$ cat config.mk
export PLATFORM = asap7
export DESIGN_NAME = data_mem_mmio
export DESIGN_NICKNAME = d
export VERILOG_FILES = /design/src/rtl/mem_map_pkg.sv /design/src/rtl/sync_fifo.sv /design/src/rtl/data_mem_mmio.sv
export SDC_FILE = /design/constraint.sdc
export NUM_CORES = 2
export LEC_CHECK = 0
export BUFFER_PORTS_ARGS = -buffer_cell BUFx2_ASAP7_75t_R
export CAP_MARGIN = 20
export CORE_AREA = 1.2 1.2 59.4 59.6
export CORNER = BC
export CTS_BUF_LIST = BUFx8_ASAP7_75t_R BUFx16f_ASAP7_75t_R
export DETAILED_ROUTE_END_ITERATION = 8
export DIE_AREA = 0 0 60.6 60.8
export SLEW_MARGIN = 20
export SYNTH_ARGS = -nofsm -noshare
export SYNTH_HDL_FRONTEND = slang
export SYNTH_SLANG_ARGS = --single-unit
export TNS_END_PERCENT = 50
$ cat constraint.sdc
# times in ps, capacitances in fF
create_clock -name clk -period 310 [get_ports clk]
set_clock_uncertainty 5 [all_clocks]
set_input_delay 0 -clock clk [delete_from_list [all_inputs] [get_ports clk]]
set_output_delay 0 -clock clk [all_outputs]
set_load 10 [all_outputs]
$ cat src/rtl/mem_map_pkg.sv
// Purpose: shared memory-map definitions for the data-side memory system.
//   Holds the default peripheral window base, the register offsets inside
//   that window, the TX_STAT bit layout and the decode-select enum used by
//   data_mem_mmio.
// Ports: none (package).
package mem_map_pkg;

  localparam logic [31:0] MMIO_BASE_DEFAULT = 32'hFFFF_0000;

  // Word offsets within the peripheral window (byte offset >> 2).
  localparam logic [1:0] OFF_LED     = 2'd0;  // +0x0
  localparam logic [1:0] OFF_CYCLE   = 2'd1;  // +0x4
  localparam logic [1:0] OFF_TX_DATA = 2'd2;  // +0x8
  localparam logic [1:0] OFF_TX_STAT = 2'd3;  // +0xC

  // TX_STAT field positions.
  localparam int STAT_FULL_BIT  = 0;
  localparam int STAT_EMPTY_BIT = 1;
  localparam int STAT_OVF_BIT   = 2;
  localparam int STAT_COUNT_LSB = 8;

  typedef enum logic [2:0] {
    SEL_NONE,
    SEL_RAM,
    SEL_LED,
    SEL_CYCLE,
    SEL_TX_DATA,
    SEL_TX_STAT
  } sel_e;

endpackage

$ cat src/rtl/sync_fifo.sv
// Purpose: single-clock FIFO with registered storage (no fall-through).
//   A push while full is accepted only when a pop happens in the same cycle;
//   in that case the head advances and the new entry lands at the tail with
//   the count unchanged. Pops on an empty FIFO are ignored.
// Ports:
//   clk, reset        clock, synchronous active-high reset (pointers/count)
//   i_push, i_wdata   push request and data
//   i_pop             pop request (head consumed at the clock edge)
//   o_rdata           current head entry (don't-care while empty)
//   o_full, o_empty   status flags
//   o_count           number of stored entries (0..DEPTH)
module sync_fifo #(
  parameter int WIDTH = 8,
  parameter int DEPTH = 8
) (
  input  logic                     clk,
  input  logic                     reset,
  input  logic                     i_push,
  input  logic [WIDTH-1:0]         i_wdata,
  input  logic                     i_pop,
  output logic [WIDTH-1:0]         o_rdata,
  output logic                     o_full,
  output logic                     o_empty,
  output logic [$clog2(DEPTH):0]   o_count
);

  localparam int AW = $clog2(DEPTH);

  logic [WIDTH-1:0] r_mem [DEPTH];
  logic [AW-1:0]    r_wr_ptr;
  logic [AW-1:0]    r_rd_ptr;
  logic [AW:0]      r_count;
  logic             w_push;
  logic             w_pop;

  assign o_full  = (r_count == (AW+1)'(DEPTH));
  assign o_empty = (r_count == '0);
  assign o_count = r_count;
  assign o_rdata = r_mem[r_rd_ptr];

  assign w_pop  = i_pop & ~o_empty;
  // When full, wr_ptr == rd_ptr: the new byte overwrites the slot being
  // popped this edge, which is safe because the pop used the pre-edge value.
  assign w_push = i_push & (~o_full | w_pop);

  always_ff @(posedge clk) begin
    if (reset) begin
      r_wr_ptr <= '0;
      r_rd_ptr <= '0;
      r_count  <= '0;
    end else begin
      if (w_push) r_wr_ptr <= r_wr_ptr + AW'(1);
      if (w_pop)  r_rd_ptr <= r_rd_ptr + AW'(1);
      case ({w_push, w_pop})
        2'b10:   r_count <= r_count + (AW+1)'(1);
        2'b01:   r_count <= r_count - (AW+1)'(1);
        default: r_count <= r_count;
      endcase
    end
  end

  // Storage is not reset; only the pointers define validity.
  always_ff @(posedge clk) begin
    if (w_push && !reset) r_mem[r_wr_ptr] <= i_wdata;
  end

endmodule

$ cat src/rtl/data_mem_mmio.sv
// Purpose: data-side memory for a single-cycle core. Word RAM at the bottom
//   of the address space plus a peripheral window at MMIO_BASE holding an
//   LED register, a free-running cycle counter and a byte TX FIFO drained by
//   a valid/ready sink. Reads are combinational, writes take effect at the
//   clock edge (read-during-write returns old data).
// Handshake: tx_valid is high whenever the FIFO holds a byte; a byte transfers
//   on a rising edge where tx_valid & tx_ready; tx_data/tx_valid stay stable
//   while tx_valid & !tx_ready.
// Ports:
//   clk, reset      clock, synchronous active-high reset
//   we, addr, wdata processor write enable, byte address, write data
//   rdata           combinational read data for addr
//   leds            LED register
//   tx_data         FIFO head byte
//   tx_valid        FIFO non-empty
//   tx_ready        sink accepts head this cycle
module data_mem_mmio
  import mem_map_pkg::*;
#(
  parameter int          RAM_WORDS  = 64,
  parameter int          FIFO_DEPTH = 8,
  parameter logic [31:0] MMIO_BASE  = MMIO_BASE_DEFAULT
) (
  input  logic        clk,
  input  logic        reset,
  input  logic        we,
  input  logic [31:0] addr,
  input  logic [31:0] wdata,
  output logic [31:0] rdata,
  output logic [7:0]  leds,
  output logic [7:0]  tx_data,
  output logic        tx_valid,
  input  logic        tx_ready
);

  localparam int          RAM_AW    = $clog2(RAM_WORDS);
  localparam int          FIFO_CW   = $clog2(FIFO_DEPTH) + 1;
  localparam logic [31:0] RAM_BYTES = 32'(RAM_WORDS * 4);

  logic [31:0]        r_ram [RAM_WORDS];
  logic [7:0]         r_leds;
  logic [31:0]        r_cycle;
  logic               r_ovf;

  logic [29:0]        w_woff;
  logic               w_mmio_hit;
  sel_e               w_sel;
  logic [RAM_AW-1:0]  w_ram_idx;
  logic               w_push;
  logic               w_pop;
  logic               w_full;
  logic               w_empty;
  logic [FIFO_CW-1:0] w_count;
  logic [31:0]        w_stat;

  // Word-granular offset from the window base; addr[1:0] never matters.
  assign w_woff     = addr[31:2] - MMIO_BASE[31:2];
  assign w_mmio_hit = (w_woff[29:2] == '0);
  assign w_ram_idx  = addr[RAM_AW+1:2];

  always_comb begin
    w_sel = SEL_NONE;
    if (addr < RAM_BYTES) begin
      w_sel = SEL_RAM;
    end else if (w_mmio_hit) begin
      case (w_woff[1:0])
        OFF_LED:     w_sel = SEL_LED;
        OFF_CYCLE:   w_sel = SEL_CYCLE;
        OFF_TX_DATA: w_sel = SEL_TX_DATA;
        default:     w_sel = SEL_TX_STAT;
      endcase
    end
  end

  assign w_push = we & (w_sel == SEL_TX_DATA);
  assign w_pop  = tx_valid & tx_ready;

  sync_fifo #(
    .WIDTH (8),
    .DEPTH (FIFO_DEPTH)
  ) u_tx_fifo (
    .clk     (clk),
    .reset   (reset),
    .i_push  (w_push),
    .i_wdata (wdata[7:0]),
    .i_pop   (w_pop),
    .o_rdata (tx_data),
    .o_full  (w_full),
    .o_empty (w_empty),
    .o_count (w_count)
  );

  assign tx_valid = ~w_empty;
  assign leds     = r_leds;

  always_ff @(posedge clk) begin
    if (we && (w_sel == SEL_RAM) && !reset) r_ram[w_ram_idx] <= wdata;
  end

  always_ff @(posedge clk) begin
    if (reset) begin
      r_leds  <= '0;
      r_cycle <= '0;
      r_ovf   <= 1'b0;
    end else begin
      if (we && (w_sel == SEL_LED)) r_leds <= wdata[7:0];

      if (we && (w_sel == SEL_CYCLE)) r_cycle <= '0;
      else                            r_cycle <= r_cycle + 32'd1;

      // A dropped push needs full with no pop this cycle.
      if (we && (w_sel == SEL_TX_STAT))  r_ovf <= 1'b0;
      else if (w_push && w_full && !w_pop) r_ovf <= 1'b1;
    end
  end

  always_comb begin
    w_stat                                 = '0;
    w_stat[STAT_FULL_BIT]                  = w_full;
    w_stat[STAT_EMPTY_BIT]                 = w_empty;
    w_stat[STAT_OVF_BIT]                   = r_ovf;
    w_stat[STAT_COUNT_LSB +: FIFO_CW]      = w_count;
  end

  always_comb begin
    rdata = '0;
    case (w_sel)
      SEL_RAM:     rdata = r_ram[w_ram_idx];
      SEL_LED:     rdata = {24'b0, r_leds};
      SEL_CYCLE:   rdata = r_cycle;
      SEL_TX_STAT: rdata = w_stat;
      default:     rdata = '0;
    endcase
  end

endmodule
==> reports/metrics.yaml <==
status: "finished clean"
clock_latency_ps: 90
crit_required_ps: 305
n_fill_cell: 15173
clock_sinks: 2166
cp_cell_sequence: "BUFx2 > BUFx6f > NOR2x2 > NAND2x2 > BUFx6f > BUFx6f > BUFx6f > OA22x2 > AND4x2 > OAI22x1 > OR4x1 > AO21x1 > BUFx6f"
cts_tree: "done"
cp_slowest_cell: "OR4x1"
fin_util_pct: 42.7
root_buffer: "BUFx16f"
dp_slack_ps: -3.13
setup_slack_ps: 1.77
multi_input_area_um2: 636
design.portCount: 117
leakagePower_nw: 969
cts.htree.levels: 3
synthDistinctLibCells: 43
finalSetupViolations: 0
timing.hold.ws_ps: 10.9
drc: 0
via_count: 93504
p_total_w: 0.0206
drv_slew: 0
hold_violations: 0
cts.path.max_buffers: 3
grt_setup_unrepaired: "yes"
routed_wl_mm: 39.2
grt_pass1_vias: 79912
syn_nets: 9542
placementRows: 215
grt_usage_pct: 12.2
start_util_pct: 39.9
critPathKind: "primary input to output port"
die-area_um2: 3680
regArea_um2: 632
yosysSeqAreaShare_pct: 46.9
final_nets: 9704
syn2layout_area_growth_pct: 7.14
min_to: "r_ram[45][4]"
dp_hpwl_mm: 25.3
core_area_um2: 3380
yosysMostFrequentCell: "DFFHQNx1"
max_cap_violations: 0
die_x_um: 60.6
synth.top_cells.by_count: "DFFHQNx1, NOR2x1, AO21x1"
synth_top_area_share_pct: 46.9
grt_start_max_net_pins: 74
num_antenna_cells: 0
io_buffers: 114
drt.antenna.violating_nets: 0
syn_inst: 9473
synth_ff_type: "DFFHQNx1"
rrSetupSlack_ps: 21
synth_area_um2: 1350
timing.rr.start: "r_cycle[5]"
max_freq_mhz: 3240
period_minus_slack_ps: 308
synthArstFlopShare_pct: 0
tightest_slew_ps: 214
cts_inserted_buffers: 109
wire_per_inst_um: 3.78
die_h_um: 60.8
r2r_cells: 7
drive_gt1_share_pct: 30.7
critPathLaunchType: "primary input"
synth.area.top_cells: "DFFHQNx1, NOR2x1, AO21x1, OA22x2, BUFx2"
synth_seq_cells: 2166
path_clk_slew_ps: 13
crit_path_end_kind: "output port"
crit_fanout: 13
viasPerCell: 9.01
yosys_warnings: 1
hold_path_depth: 5
slowest_delay_ps: 39
r2r-end: "r_cycle[29]"
netlist.top_cell.by_area: "DFFHQNx1"
path_common_cell: "BUFx6f"
dr.pass1.iters: 7
globalRouteOverflowTotal: 0
p_per_area_nw_per_um2: 14300
drt_iter0_markers: 2223
maxSlewHeadroom_pct: 33.0
grt_pass1_wl_mm: 54.4
min-delay-start: "addr[4]"
avgSynthCellArea_um2: 0.142
vdd_drop_max_v: 0.00906
hold_path_class: "primary input to flop"
place_congestion: 0.600
finalCritPeriodShare_pct: 99.4
crit_arrival_ps: 303
-- worst max-delay path, delay by kind of cell --
family / cells / cell delay [ps]
simple gates: 4 / 98
compound gates: 3 / 61
buf+inv: 6 / 113
-- per-stage QoR --
| stage | TNS [ps] | instance area [µm²] | instances |
|---|---|---|---|
| after floorplan | 0 | 1350 | 9473 |
| after global placement | -7.27 | 1360 | 9803 |
| after detailed placement | -5.98 | 1360 | 9805 |
| after CTS | -122 | 1440 | 10368 |
| after global routing | -5.97 | 1440 | 10375 |
| final | 0 | 1440 | 10375 |
-- layer usage --
layer	vias up	GRT usage (%)	wire length, µm
M1	33495	-	-
M7	-	0	0
M3	5865	25.1	19000
M4	432	3.67	4540
M2	53710	28.9	15100
M6	0	0	0
M5	2	1.48	678
-- logic make-up (layout without fill, tap and decap cells) --
logic type	count (synthesis)	count (layout)	synth area share, %
AOI/OAI and AO/OA	3400	3400	28.1
buffers and inverters	1068	1322	5.94
DFF	2166	2166	46.9
xor gates and xnor gates	11	11	0.131
and+or+nand+nor	2827	2828	18.9
adders and majority gates	1	1	0.0152
-- power by group --
group / switching, W / total (W) / internal (W)
registers: 0.0000115 / 0.0105 / 0.0105
logic: 0.00108 / 0.00193 / 0.000844
clock network: 0.00397 / 0.00813 / 0.00417
total: 0.00506 / 0.0206 / 0.0155
-- what timing repair did --
item | CTS | global route
hold buffers | 327 | 0
endpoints found under the hold margin | 2100 | 0
cloned | 0 | 1
setup endpoints to repair | 36 | 32
setup buffers | 33 | 8
pin swaps | 33 | 8
-- placed cells by master, fill, tap and decap left out, drive strengths merged, types with 4 or more instances in the layout --
| cell | n |
|---|---|
| DFFHQN | 2166 |
| NOR2 | 1624 |
| AO21 | 1618 |
| BUF | 1188 |
| OA22 | 786 |
| NAND2 | 619 |
| OA21 | 531 |
| AND4 | 237 |
| OAI22 | 185 |
| OA33 | 142 |
| INV | 130 |
| OR3 | 78 |
| OR4 | 72 |
| AND2 | 66 |
| OR2 | 57 |
| AND3 | 50 |
| OA211 | 49 |
| AO31 | 26 |
| OAI21 | 20 |
| AOI22 | 15 |
| AND5 | 9 |
| OR5 | 8 |
| XOR2 | 7 |
| NAND3 | 7 |
| AO22 | 6 |
| OA31 | 5 |
| AO221 | 4 |
| XNOR2 | 4 |
| CKINVDC | 4 |
-- sequential cells by signal, indices dropped and copies added (netlist names), named ones only --
name and flops:
r_ram 2048, u_tx_fifo.r_mem 64, r_cycle 32, leds 8, u_tx_fifo.o_count 4, u_tx_fifo.r_rd_ptr 3
u_tx_fifo.r_wr_ptr 3, r_ovf 1
-- final cells by class --
| class | instances | share of cell area, % |
|---|---|---|
| Clock buffer | 144 | 3.07 |
| Tap cell | 647 | 1.31 |
| Timing Repair Buffer | 1044 | 7.08 |
| Multi-Input combinational cell | 6240 | 44.1 |
| Sequential cell | 2166 | 43.8 |
| Inverter | 74 | 0.227 |
| Clock inverter | 60 | 0.393 |
-- worst max-delay path by stage --
stage	from	endpoint	slack (ps)	depth (start not counted)
2_1_floorplan	addr[6]	u_tx_fifo.o_count[2]	8	13
3_3_place_gp	addr[2]	rdata[13]	-4	12
3_5_place_dp	addr[2]	rdata[29]	-3	12
4_1_cts	r_ram[24][4]	rdata[4]	-14	8
5_1_grt	r_ram[45][4]	rdata[4]	-6	8
6_report	addr[2]	rdata[9]	2	13
Power figures use the tool's default switching activity.
